<file path="src/rtl/bin_to_bcd_param.sv">
// Sequential binary-to-BCD converter using double-dabble, one bit per cycle.
// Optional build macro: BCD_OVF_DETECT_EN adds an overflow flag that reports
// when the captured input does not fit in DIGITS decimal digits.
module bin_to_bcd_param #(
  parameter int unsigned WIDTH  = 16,
  parameter int unsigned DIGITS = 5
) (
  input  logic                  clk,
  input  logic                  rst,
  input  logic [WIDTH-1:0]      numero_input,
  input  logic                  start,
  output logic                  busy,
  output logic                  ready,
  output logic [4*DIGITS-1:0]   digits_output,
  output logic                  ovf
);

  localparam int unsigned LP_BCD_W = 4 * DIGITS;
  localparam int unsigned LP_CNT_W = $clog2(WIDTH + 1);

  typedef enum logic [1:0] {
    ST_IDLE  = 2'd0,
    ST_SHIFT = 2'd1,
    ST_DONE  = 2'd2
  } state_t;

  state_t                r_state;
  state_t                w_state_nxt;
  logic [WIDTH-1:0]      r_bin;
  logic [WIDTH-1:0]      w_bin_nxt;
  logic [LP_BCD_W-1:0]   r_bcd;
  logic [LP_BCD_W-1:0]   w_bcd_nxt;
  logic [LP_BCD_W-1:0]   w_bcd_adj;
  logic [LP_CNT_W-1:0]   r_cnt;
  logic [LP_CNT_W-1:0]   w_cnt_nxt;
  logic                  r_busy;
  logic                  w_busy_nxt;
  logic                  r_ready;
  logic                  w_ready_nxt;
  logic [LP_BCD_W-1:0]   r_digits;
  logic [LP_BCD_W-1:0]   w_digits_nxt;

  // Add-3 correction on every scratch digit that would overflow when doubled
  always_comb begin
    w_bcd_adj = r_bcd;
    for (int i = 0; i < int'(DIGITS); i++) begin
      if (r_bcd[4*i +: 4] >= 4'd5) begin
        w_bcd_adj[4*i +: 4] = r_bcd[4*i +: 4] + 4'd3;
      end
    end
  end

  // Next-state and datapath updates; carry out of the top digit is dropped,
  // which yields the value modulo 10^DIGITS
  always_comb begin
    w_state_nxt  = r_state;
    w_bin_nxt    = r_bin;
    w_bcd_nxt    = r_bcd;
    w_cnt_nxt    = r_cnt;
    w_ready_nxt  = 1'b0;
    w_digits_nxt = r_digits;
    case (r_state)
      ST_IDLE: begin
        if (start) begin
          w_state_nxt = ST_SHIFT;
          w_bin_nxt   = numero_input;
          w_bcd_nxt   = '0;
          w_cnt_nxt   = LP_CNT_W'(WIDTH);
        end
      end
      ST_SHIFT: begin
        w_bcd_nxt = {w_bcd_adj[LP_BCD_W-2:0], r_bin[WIDTH-1]};
        w_bin_nxt = {r_bin[WIDTH-2:0], 1'b0};
        w_cnt_nxt = r_cnt - LP_CNT_W'(1);
        if (r_cnt == LP_CNT_W'(1)) begin
          w_state_nxt = ST_DONE;
        end
      end
      ST_DONE: begin
        w_digits_nxt = r_bcd;
        w_ready_nxt  = 1'b1;
        w_state_nxt  = ST_IDLE;
      end
      default: begin
        w_state_nxt = ST_IDLE;
      end
    endcase
    w_busy_nxt = (w_state_nxt != ST_IDLE);
  end

  // State, datapath and output registers
  always_ff @(posedge clk) begin
    if (rst) begin
      r_state  <= ST_IDLE;
      r_bin    <= '0;
      r_bcd    <= '0;
      r_cnt    <= '0;
      r_busy   <= 1'b0;
      r_ready  <= 1'b0;
      r_digits <= '0;
    end else begin
      r_state  <= w_state_nxt;
      r_bin    <= w_bin_nxt;
      r_bcd    <= w_bcd_nxt;
      r_cnt    <= w_cnt_nxt;
      r_busy   <= w_busy_nxt;
      r_ready  <= w_ready_nxt;
      r_digits <= w_digits_nxt;
    end
  end

  assign busy          = r_busy;
  assign ready         = r_ready;
  assign digits_output = r_digits;

`ifdef BCD_OVF_DETECT_EN
  function automatic logic [63:0] pow10(input int unsigned n);
    logic [63:0] p;
    p = 64'd1;
    for (int unsigned k = 0; k < n; k++) begin
      p = p * 64'd10;
    end
    return p;
  endfunction

  localparam logic [63:0] LP_MAX_VAL = pow10(DIGITS) - 64'd1;

  logic [WIDTH-1:0] r_cap;
  logic             r_ovf;

  // Keep an unshifted copy of the accepted input for the range check
  always_ff @(posedge clk) begin
    if (rst) begin
      r_cap <= '0;
    end else if (r_state == ST_IDLE && start) begin
      r_cap <= numero_input;
    end
  end

  // Overflow flag updates together with the result in DONE
  always_ff @(posedge clk) begin
    if (rst) begin
      r_ovf <= 1'b0;
    end else if (r_state == ST_DONE) begin
      r_ovf <= (64'(r_cap) > LP_MAX_VAL);
    end
  end

  assign ovf = r_ovf;
`else
  assign ovf = 1'b0;
`endif

endmodule
</file>
<file path="config.mk">
export PLATFORM = asap7
export DESIGN_NAME = bin_to_bcd_param
export DESIGN_NICKNAME = d
export VERILOG_FILES = /design/src/rtl/bin_to_bcd_param.sv
export SDC_FILE = /design/constraint.sdc
export NUM_CORES = 1
export LEC_CHECK = 0
export BUFFER_PORTS_ARGS = -buffer_cell BUFx2_ASAP7_75t_R
export CAP_MARGIN = 20
export CORE_ASPECT_RATIO = 0.6
export CORE_MARGIN = 1.2
export CORE_UTILIZATION = 40
export CORNER = TC
export DETAILED_ROUTE_END_ITERATION = 10
export PLACE_DENSITY = 0.61
export REMOVE_ABC_BUFFERS = 1
export SYNTH_ARGS = -nofsm -noshare
export SYNTH_HDL_FRONTEND = slang
export SYNTH_SLANG_ARGS = --single-unit
</file>
<file path="constraint.sdc">
# times in ps, capacitances in fF
create_clock -name clk -period 230 [get_ports clk]
set_input_delay 46 -clock clk [delete_from_list [all_inputs] [get_ports clk]]
set_output_delay 46 -clock clk [all_outputs]
set_load 2 [all_outputs]
</file>
==> summary.md, run 1 <==
| Metric | Value |
|---|---|
| M2 Routed Length | 382 microns |
| Worst setup timing slack at the placement stage | 8.26 ps |
| #FFs+latches synth | 65 |
| Vias | 3255 |
| Starting density of the core | 42.2% |
| Amount of wire on M3 after detailed routing | 352 microns |
| Die height | 10.6 microns |
| Bufs on Longest Clock Path | 2 |
| Number of nets with antenna violations after detailed routing | 0 |
| Top-level I/O count | 42 |
| Final Hold Vio Count | 0 |
| Total power draw | 0.673 mW |
| Slew Viols, Final | 0 |
| Routed wirelength normalized by instance count | 1.91 microns |
| Dominant cell type by area after synthesis | DFFHQNx1_ASAP7_75t_R |
| Slew @ Worst Pin | 69.1 ps |
| Power density over cell area | 13400 nW/um^2 |
| Number of global-route vias before repair | 2985 |
| Top post-synthesis cells by count | 65 x DFFHQNx1_ASAP7_75t_R, 65 x INVx1_ASAP7_75t_R, 35 x AO21x1_ASAP7_75t_R |
| Core outline area | 107 sq um |
| Length of the first detailed-routing pass in iterations | 3 |
| Synth Cell Area | 45.0 sq um |
| Result of the run | completed |
| Top-area cell type share of the netlist area | 42.1% |
| Synthesized instance count | 344 |
| Detailed placer's ending HPWL | 592 microns |
| Number of DRC markers after the initial detailed-route iteration | 54 |
| Leakage power of the design | 46.1 nW |
| Type of the worst min-delay path | in -> reg |
| Worst Setup Slack, final | 10.6 ps |
| Launching element type of the critical path | flip-flop |
| Antenna diode count | 0 |
| H-tree depth | 3 |
| Clock latency reported for the late side of the worst-skew pair | 61 ps |
| Root buffer cell | BUFx4_ASAP7_75t_R |
| Count of non-filler cells in the finished layout | 446 |
| Number of port buffers | 40 |
| Max-slew headroom at the worst pin | 78.4% |
| Kind of critical path | reg -> reg |
| Post-layout utilization of the core | 47.3% |
| Launch point of the worst path | r_state[0]$_SDFF_PP0_ |
| Reg-to-reg startpoint | r_state[0]$_SDFF_PP0_ |
| Synth warn | 1 |
| Post-synthesis area per instance | 0.131 sq um |
| Largest net degree at the start of global routing | 40 |
| Final GP Congestion | 0.536 |
| Endpoint required time on the critical path | 279 ps |
| Wire length reported by the detailed router | 850 microns |
| Fraction of the yosys area taken by sequential cells | 42.1% |
| Number of placed instances with taps included | 434 |
| Max-cap viol count | 0 |
| Most used flip-flop cell after synthesis | DFFHQNx1_ASAP7_75t_R |
| Clock sink count | 65 |
| Share of flip-flops with an asynchronous set or reset | 0% |
| Worst Setup End Kind | flip-flop |
| Final setup fails | 0 |
| Multi-input gate area in the final layout | 20.9 sq um |
| Peak supply drop | 3.47 mV |
| Sum of negative setup slack | 0 ps |
| CTS tree | done |
| Number of instances resized during post-cts repair | 0 |
| Smallest hold slack | 8.50 ps |
| Data arrival time of the worst path | 268 ps |
| Number of rows created at floorplan | 29 |
| Number of nets in the finished design | 406 |
| Via density | 7.30 |
| Gr ovfl total | 0 |
| Number of setup buffers added after CTS | 0 |
| Setup Skew | 3.37 ps |
| Area growth syn-to-layout | 11.9% |
| Max Clock Freq | 4560 MHz |
| Critical Path Fanout Max | 37 |
| CTS Buf Count | 9 |
| Clock period minus final worst setup slack | 219 ps |
| Filler Cells Inserted | 540 |
| Beginning of the worst hold path | numero_input[6] |
| Synth unique cells | 30 |
| Total track usage | 6.34% |
| CTS clock-pin slew for the worst setup and hold paths | 20 ps |
| Largest cells by area after synthesis | DFFHQNx1_ASAP7_75t_R 42%, OA211x2_ASAP7_75t_R 7.0%, AO21x1_ASAP7_75t_R 6.8%, INVx1_ASAP7_75t_R 6.3%, AO32x1_ASAP7_75t_R 6.0% |
| Total M4 wirelength after detailed routing | 89 microns |
| Die Footprint | 171 sq um |
| Final period utilization | 95.4% |
| Cell area after layout | 50.4 sq um |
| Drt drc | 0 |
| Fraction of layout cells with a size suffix above 1 | 30.9% |
| Die Width | 16.1 microns |
| Hold buffer count at cts | 0 |
| Post-Place Cell Area | 49.0 sq um |
| Unrepaired setup endpoints after global routing | no |
| Wire length of the first global-routing pass | 1400 microns |
| Reg area | 19.0 sq um |
area by class of cell:
cell class	instances	share of cell area, %
Inverter	66	5.82
Clock buffer	12	2.69
Tie cell	1	0.0868
Sequential cell	65	37.6
Timing Repair Buffer	56	8.91
Multi-Input combinational cell	188	41.5
Tap cell	58	3.36
cell usage in the layout (no fill, tap or decap), types with 2 or more instances in the layout:
master                 n
AND2x2_ASAP7_75t_R    14
AND3x1_ASAP7_75t_R     5
AO21x1_ASAP7_75t_R    35
AO221x1_ASAP7_75t_R   14
AO32x1_ASAP7_75t_R    23
AOI21x1_ASAP7_75t_R   15
BUFx2_ASAP7_75t_R     40
BUFx3_ASAP7_75t_R     13
BUFx4_ASAP7_75t_R      9
BUFx4f_ASAP7_75t_R     2
BUFx6f_ASAP7_75t_R     3
DFFHQNx1_ASAP7_75t_R  65
INVx1_ASAP7_75t_R     65
NAND2x1_ASAP7_75t_R   11
NOR2x1_ASAP7_75t_R     3
OA211x2_ASAP7_75t_R   27
OA21x2_ASAP7_75t_R     3
OAI21x1_ASAP7_75t_R    2
OAI22x1_ASAP7_75t_R   16
OR3x1_ASAP7_75t_R      8
XNOR2x2_ASAP7_75t_R    4
worst paths after layout:
check | endpoint | slack, ps | cells past startpoint
setup reg to reg | digits_output[0]$_SDFFE_PP0P_ | 11 | 4
hold reg to reg | r_bin[14]$_SDFFE_PP0P_ | 62 | 1
setup / recovery | digits_output[0]$_SDFFE_PP0P_ | 11 | 4
hold / removal | r_bin[6]$_SDFFE_PP0P_ | 8 | 3
layer usage:
| metal | global-route usage, % | up-vias | share of wire (%) |
|---|---|---|---|
| M1 | - | 1303 | - |
| M2 | 15.6 | 1724 | 45 |
| M3 | 10.5 | 192 | 41 |
| M4 | 3.18 | 36 | 10 |
| M5 | 1.81 | 0 | 2.9 |
| M6 | 0 | 0 | 0 |
| M7 | 0 | - | 0 |
cells by family after synthesis:
group / synth area share [%]
other: 0.0972
AND/OR/NAND/NOR: 9.33
XOR/XNOR: 1.43
buffers and inverters: 11.3
AO/OA/AOI/OAI: 35.7
flip-flops: 42.1
power by group:
group | total, mW | internal [mW] | leakage [nW] | switching, mW
registers | 0.365 | 0.354 | 14.4 | 0.0108
clock network | 0.212 | 0.104 | 1.65 | 0.107
logic | 0.0969 | 0.0423 | 30.1 | 0.0546
flip-flops by register name, indices dropped and copies added, names as in the netlist:
signal	count
r_bcd	20
digits_output	20
busy	1
r_state	2
r_bin	16
r_cnt	5
ready	1
critical path: stages, from the launching register on:
cell and delay (ps):
DFFHQNx1_ASAP7_75t_R 67, BUFx6f_ASAP7_75t_R 44, NAND2x1_ASAP7_75t_R 23, BUFx3_ASAP7_75t_R 35
OA211x2_ASAP7_75t_R 34
Note: power is estimated with default switching activity, not from simulation.
==> run 2: changes to the inputs <==
--- a/config.mk
+++ b/config.mk
@@ -9,10 +9,10 @@
 export CAP_MARGIN = 20
 export CORE_ASPECT_RATIO = 0.6
 export CORE_MARGIN = 1.2
-export CORE_UTILIZATION = 40
+export CORE_UTILIZATION = 46
 export CORNER = TC
 export DETAILED_ROUTE_END_ITERATION = 10
-export PLACE_DENSITY = 0.61
+export PLACE_DENSITY = 0.68
 export REMOVE_ABC_BUFFERS = 1
 export SYNTH_ARGS = -nofsm -noshare
 export SYNTH_HDL_FRONTEND = slang
==> run 2 against run 1 <==
Compared with the run above:
- sequential cell count unchanged
- sequential power is essentially flat
- sequential share of layout area shrank 0.34 points
- core utilization increased by 7.7 points
- critical path depth grew 1
- combinational power is 1% higher
- die area fell by 11%
- first-iteration DRC count rose by 26%
- largest power group unchanged
- highest routed layer unchanged
==> summary.md, run 2 (synthesis results as in run 1) <==
| Metric | Value |
|---|---|
| Depth of the most critical reg-to-reg path | 5 |
| Reg-to-reg startpoint | r_state[1]$_SDFF_PP0_ |
| Starting density of the core | 48.7% |
| Commonest non-fill, non-tap cell in the layout | INVx1_ASAP7_75t_R |
| Largest net degree at the start of global routing | 40 |
| GR Util M4 | 3.46% |
| Bufs on Longest Clock Path | 2 |
| Number of global-route vias before repair | 2911 |
| Launching element type of the critical path | flip-flop |
| Cell type of the slowest stage on the worst timing path | DFFHQNx2_ASAP7_75t_R |
| Number of port buffers | 40 |
| Clock latency reported for the late side of the worst-skew pair | 62 ps |
| Die height | 10.1 microns |
| Max-slew headroom at the worst pin | 78.6% |
| Number of setup buffers added after CTS | 0 |
| Drt drc | 0 |
| Endpoint with the worst hold slack | r_bin[8]$_SDFFE_PP0P_ |
| Via density | 7.21 |
| Number of placed instances with taps included | 431 |
| Total M4 wirelength after detailed routing | 81 microns |
| CTS tree | done |
| Clock sink count | 65 |
| Count of non-filler cells in the finished layout | 446 |
| Cell area after layout | 50.9 sq um |
| Category of cells accounting for the largest share of critical-path delay | flip-flops |
| Clock period minus final worst setup slack | 222 ps |
| Max-cap viol count | 0 |
| Critical Path Fanout Max | 11 |
| Post-Place Cell Area | 49.1 sq um |
| Power density over cell area | 14000 nW/um^2 |
| Worst Setup End Kind | flip-flop |
| Leakage power of the design | 47.1 nW |
| Result of the run | completed |
| Die Footprint | 153 sq um |
| Final GP Congestion | 0.538 |
| Unrepaired setup endpoints after global routing | no |
| Final Hold Vio Count | 0 |
| Final setup fails | 0 |
| Number of buffers and inverters on the critical path | 2 |
| Reg area | 19.0 sq um |
| M2 Routed Length | 378 microns |
| Launch point of the worst path | r_state[1]$_SDFF_PP0_ |
| M3 track demand over resource in global routing | 12.0% |
| Top-level I/O count | 42 |
| Length of the first detailed-routing pass in iterations | 2 |
| Sum of negative setup slack | 0 ps |
| Slew @ Worst Pin | 68.5 ps |
| Area growth syn-to-layout | 13.0% |
| Number of stages on the worst hold path | 3 |
| Detailed placer's ending HPWL | 583 microns |
| Type of the worst min-delay path | in -> reg |
| Multi-input gate area in the final layout | 20.9 sq um |
| Data arrival time of the worst path | 279 ps |
| Worst R2R End | digits_output[18]$_SDFFE_PP0P_ |
| Peak supply drop | 3.54 mV |
| Antenna diode count | 0 |
| Number of rows created at floorplan | 27 |
| Amount of wire on M3 after detailed routing | 359 microns |
| Core outline area | 92.5 sq um |
| H-tree depth | 3 |
| Number of DRC markers after the initial detailed-route iteration | 68 |
| Root buffer cell | BUFx4_ASAP7_75t_R |
| Routed wirelength normalized by instance count | 1.90 microns |
| Final period utilization | 96.6% |
| Vias | 3217 |
| Stage delay of the slowest cell on the critical path | 78 ps |
| M2 usage in global routing | 17.0% |
| CTS clock-pin slew for the worst setup and hold paths | 22 ps |
| Worst path cell trace | INVx1 > BUFx3 > AND2x2 > NAND2x1 > OA211x2 |
| Top library cells by usage in the layout, fill and taps aside | 65 x INVx1_ASAP7_75t_R, 64 x DFFHQNx1_ASAP7_75t_R, 42 x BUFx2_ASAP7_75t_R |
| Filler Cells Inserted | 488 |
| Beginning of the worst hold path | numero_input[8] |
| Slew Viols, Final | 0 |
| Wire length reported by the detailed router | 847 microns |
| Die Width | 15.2 microns |
| Number of nets in the finished design | 407 |
| Kind of critical path | reg -> reg |
| Total track usage | 7.01% |
| Endpoint required time on the critical path | 287 ps |
| Global route hottest layer | M2 |
| Wire length of the first global-routing pass | 1370 microns |
| Gr ovfl total | 0 |
| Setup Skew | 3.84 ps |
| Max Clock Freq | 4500 MHz |
| Number of nets with antenna violations after detailed routing | 0 |
| Fraction of layout cells with a size suffix above 1 | 31.9% |
| Worst R2R Setup Slack | 8 ps |
| CTS Buf Count | 9 |
-- run 2: cell count changes in the layout (fill, tap and decap cells not counted) --
cell	previous run	this run
BUFx3_ASAP7_75t_R	13	12
BUFx10_ASAP7_75t_R	1	3
INVx3_ASAP7_75t_R	0	1
BUFx4f_ASAP7_75t_R	2	0
BUFx6f_ASAP7_75t_R	3	5
DFFHQNx2_ASAP7_75t_R	0	1
DFFHQNx1_ASAP7_75t_R	65	64
BUFx2_ASAP7_75t_R	40	42
-- run 2: where the power goes --
group | internal (mW) | switching (mW)
sequential | 0.354 | 0.0108
clock | 0.135 | 0.115
combinational | 0.0433 | 0.0547
total | 0.532 | 0.180
-- run 2: stage by stage --
step	total power [mW]	hold WS [ps]	setup WS [ps]	utilization [%]
floorplan	0.446	40.7	-135	-
global placement	0.475	60.7	8.62	53.1
detailed placement	0.476	61.9	4.06	53.1
CTS	0.716	5.32	6.43	55.0
global route	0.733	3.12	2.56	55.0
finish	0.712	7.05	7.77	55.0
-- run 2: worst min-delay path: stages --
cell and delay [ps]:
BUFx2_ASAP7_75t_R 16, OAI22x1_ASAP7_75t_R 13, AOI21x1_ASAP7_75t_R 10
-- run 2: final cells by class --
cell class              count  area share (%)
tie cells                   1          0.0860
well taps                  54            3.10
clock buffers              14            3.30
repair buffers             57            9.23
inverters                  66            5.76
clock inverters             1           0.143
multi-input cells         188            41.1
flip-flops and latches     65            37.3
-- run 2: worst max-delay path by stage --
stage	endpoint	depth (start not counted)	slack (ps)
floorplan	r_bcd[10]$_SDFFE_PP0P_	4	-135
global placement	digits_output[18]$_SDFFE_PP0P_	5	9
detailed placement	digits_output[18]$_SDFFE_PP0P_	5	4
CTS	digits_output[18]$_SDFFE_PP0P_	5	6
global route	r_bcd[7]$_SDFFE_PP0P_	5	3
finish	digits_output[18]$_SDFFE_PP0P_	5	8
-- run 2: layer usage --
metal	part of all wire, %	vias up
M6	0	0
M2	45	1688
M4	9.6	41
M7	0	-
M1	-	1308
M5	3.3	0
M3	42	180
-- run 2: timing repair --
action | 4_1_cts | 5_1_grt
hold buffers | 0 | 0
resized for setup | 0 | 1
endpoints found under the setup margin | 0 | 4
==> run 3: changes to the inputs <==
--- a/config.mk
+++ b/config.mk
@@ -5,6 +5,7 @@
 export SDC_FILE = /design/constraint.sdc
 export NUM_CORES = 1
 export LEC_CHECK = 0
+export ABC_AREA = 1
 export BUFFER_PORTS_ARGS = -buffer_cell BUFx2_ASAP7_75t_R
 export CAP_MARGIN = 20
 export CORE_ASPECT_RATIO = 0.6
@@ -14,6 +15,7 @@
 export DETAILED_ROUTE_END_ITERATION = 10
 export PLACE_DENSITY = 0.68
 export REMOVE_ABC_BUFFERS = 1
+export SKIP_CTS_REPAIR_TIMING = 1
 export SYNTH_ARGS = -nofsm -noshare
 export SYNTH_HDL_FRONTEND = slang
 export SYNTH_SLANG_ARGS = --single-unit
==> run 3 against run 2 <==
Compared with the run above:
- final cell count is 11% higher
- clock power is 5% lower
- first-iteration DRC count is 24% higher
- critical endpoint is now r_bin[5]$_SDFFE_PP0P_
- critical path depth stayed put
- global-route usage is 0.79 points lower
- largest cell class unchanged
- power is 1.6% lower
- non-clock buffer count is 7 lower
- largest power group unchanged
- clock skew is 0.19 ps higher
- via count is 0.16% higher
==> summary.md, run 3 <==
| Metric | Value |
|---|---|
| CTS Buf Count | 9 |
| Root buffer cell | BUFx4_ASAP7_75t_R |
| Number of port buffers | 40 |
| Synth warn | 1 |
| Antenna diode count | 0 |
| Final setup fails | 0 |
| Number of global-route vias before repair | 3136 |
| Switching part of the total | 27.3% |
| Detailed placer's ending HPWL | 557 microns |
| Top library cells by usage in the layout, fill and taps aside | 71 x NAND2x1_ASAP7_75t_R, 69 x INVx1_ASAP7_75t_R, 64 x DFFHQNx1_ASAP7_75t_R |
| Power density over cell area | 12800 nW/um^2 |
| Filler Cells Inserted | 561 |
| Max-cap viol count | 0 |
| Wire length of the first global-routing pass | 1350 microns |
| Setup Skew | 4.03 ps |
| Fraction of layout cells with a size suffix above 1 | 22.4% |
| Combinational power share | 14.9% |
| Post-Place Cell Area | 53.1 sq um |
| Gr ovfl total | 0 |
| Kind of critical path | reg -> reg |
| Synth Cell Area | 49.4 sq um |
| Die Width | 15.8 microns |
| Length of the first detailed-routing pass in iterations | 4 |
| Largest net degree at the start of global routing | 43 |
| Number of placed instances with taps included | 478 |
| Synth unique cells | 22 |
| Vias | 3222 |
| Cell type of the slowest stage on the worst timing path | DFFHQNx1_ASAP7_75t_R |
| Post-synthesis area per instance | 0.125 sq um |
| Clock sink count | 65 |
| Number of stages on the worst hold path | 3 |
| Routed wirelength normalized by instance count | 1.62 microns |
| Top-area cell type share of the netlist area | 38.3% |
| Final period utilization | 94.0% |
| Endpoint required time on the critical path | 276 ps |
| Bufs on Longest Clock Path | 2 |
| Die height | 10.4 microns |
| Max Clock Freq | 4630 MHz |
| Final Hold Vio Count | 0 |
| Internal power contribution | 0.509 mW |
| Most frequently used cell type in the post-synthesis netlist | NAND2x1_ASAP7_75t_R |
| Global route hottest layer | M2 |
| Slew @ Worst Pin | 142 ps |
| Count of non-filler cells in the finished layout | 495 |
| Result of the run | completed |
| Clock period minus final worst setup slack | 216 ps |
| Leakage power of the design | 48.8 nW |
| Worst Setup End Kind | flip-flop |
| Final GP Congestion | 0.532 |
| M2 usage in global routing | 14.7% |
| Type of the worst min-delay path | in -> reg |
| CTS clock-pin slew for the worst setup and hold paths | 21 ps |
| Wire length reported by the detailed router | 802 microns |
| M3 track demand over resource in global routing | 11.0% |
| Total track usage | 6.22% |
| Stage delay of the slowest cell on the critical path | 78 ps |
| Top post-synthesis cells by count | 72 x NAND2x1_ASAP7_75t_R, 69 x INVx1_ASAP7_75t_R, 65 x DFFHQNx1_ASAP7_75t_R |
| H-tree depth | 3 |
| Most used flip-flop cell after synthesis | DFFHQNx1_ASAP7_75t_R |
| Slew Viols, Final | 0 |
| Number of nets with antenna violations after detailed routing | 0 |
| Number of buffers and inverters on the critical path | 1 |
| Number of DRC markers after the initial detailed-route iteration | 84 |
| Sequential power share | 51.2% |
| Launching element type of the critical path | flip-flop |
| Starting density of the core | 47.3% |
| NetSw | 0.192 mW |
| Peak supply drop | 3.40 mV |
| Die Footprint | 165 sq um |
| Synthesized instance count | 395 |
| Via density | 6.51 |
| Number of rows created at floorplan | 29 |
| Drt drc | 0 |
| Number of nets in the finished design | 451 |
| Area growth syn-to-layout | 11.1% |
| Fraction of the yosys area taken by sequential cells | 38.3% |
| Clk network pwr share | 33.9% |
| Commonest non-fill, non-tap cell in the layout | NAND2x1_ASAP7_75t_R |
| Top-level I/O count | 42 |
| Max-slew headroom at the worst pin | 55.6% |
| Number of gates on the worst path with buffers counted | 5 |
| Worst path cell trace | OAI21x1 > BUFx6f > AOI21x1 > OAI21x1 > AOI21x1 |
| Depth of the most critical reg-to-reg path | 5 |
| Share of flip-flops with an asynchronous set or reset | 0% |
| Clock latency reported for the late side of the worst-skew pair | 61 ps |
| Largest cells by area after synthesis | DFFHQNx1_ASAP7_75t_R 38%, AOI21x1_ASAP7_75t_R 15%, NAND2x1_ASAP7_75t_R 13%, INVx1_ASAP7_75t_R 6.1%, OAI21x1_ASAP7_75t_R 5.7% |
| Core outline area | 104 sq um |
| Critical Path Fanout Max | 22 |
| Data arrival time of the worst path | 262 ps |
| #FFs+latches synth | 65 |
| Category of cells accounting for the largest share of critical-path delay | compound AO/OA/AOI/OAI gates |
| Cell area after layout | 54.9 sq um |
| Dominant cell type by area after synthesis | DFFHQNx1_ASAP7_75t_R |
| Unrepaired setup endpoints after global routing | no |
| CTS tree | done |
| GR Util M4 | 2.74% |
-- run 3: changes by cell type in the layout (fill, tap and decap cells not counted), sizes merged, moves of 6 or more --
cell,previous run,this run
OAI22,16,0
AOI22,0,13
AND2,15,1
BUF,71,65
NOR3,0,6
NAND2,12,72
AO21,35,2
AOI21,15,63
AO32,23,0
AO221,14,0
OA211,27,21
OAI21,2,24
NOR2,3,18
-- run 3: cell type report --
cell class,instances,area [sq um],share of cell area (%)
Clock buffer,15,1.62,2.95
Timing Repair Buffer,50,4.20,7.64
Tap cell,58,1.69,3.08
Tie cell,1,0.0437,0.0796
Sequential cell,65,19.0,34.5
Multi-Input combinational cell,234,25.2,45.9
Inverter,71,3.13,5.71
Clock inverter,1,0.0729,0.133
-- run 3: worst min-delay path, cell delays in order --
cell	delay (ps)
BUFx2_ASAP7_75t_R	15
AOI22x1_ASAP7_75t_R	9
NOR2x1_ASAP7_75t_R	8
-- run 3: cell families (layout without fill, tap and decap cells) --
family          Yosys count  count (layout)  share of synthesized area [%]
compound gates          127             127                           30.5
simple gates            107             107                           20.4
buf+inv                  95             137                           10.7
flops                    65              65                           38.3
other cells               1               1                         0.0885
-- run 3: path summary, 6_finish.rpt --
| path | startpoint | to | slack (ps) |
|---|---|---|---|
| worst min register to register | r_cnt[4]$_SDFFE_PP0P_ | r_cnt[4]$_SDFFE_PP0P_ | 66 |
| worst min-delay path | numero_input[0] | r_bin[0]$_SDFFE_PP0P_ | 3 |
| worst max register to register | r_state[1]$_SDFF_PP0_ | r_bin[5]$_SDFFE_PP0P_ | 14 |
| worst max-delay path | r_state[1]$_SDFF_PP0_ | r_bin[5]$_SDFFE_PP0P_ | 14 |
-- run 3: through the flow --
stage          setup slack, ps  TNS, ps  utilization [%]  hold WS, ps  total power, mW
2_1_floorplan             -146    -6793                -         40.7            0.448
3_3_place_gp             0.942        0             50.8         63.6            0.475
3_5_place_dp             -2.56    -3.56             50.8         66.4            0.476
4_1_cts                  -7.89    -16.4             52.5        0.579            0.705
5_1_grt                   4.39        0             52.6       0.0435            0.721
6_report                  13.8        0             52.6         2.59            0.701
-- run 3: power by group through the flow --
stage                     Combinational (mW)  Sequential (mW)  Clock [mW]
after floorplan                       0.0755            0.372           0
after global placement                 0.102            0.373           0
after detailed placement               0.103            0.373           0
after CTS                              0.103            0.359       0.242
after global routing                   0.110            0.359       0.252
final                                  0.104            0.359       0.238
-- run 3: per-layer routing --
layer | vias up | wire length, microns
M5 | 0 | 33
M1 | 1341 | -
M4 | 34 | 71
M2 | 1713 | 346
M6 | 0 | 0
M7 | - | 0
M3 | 134 | 350
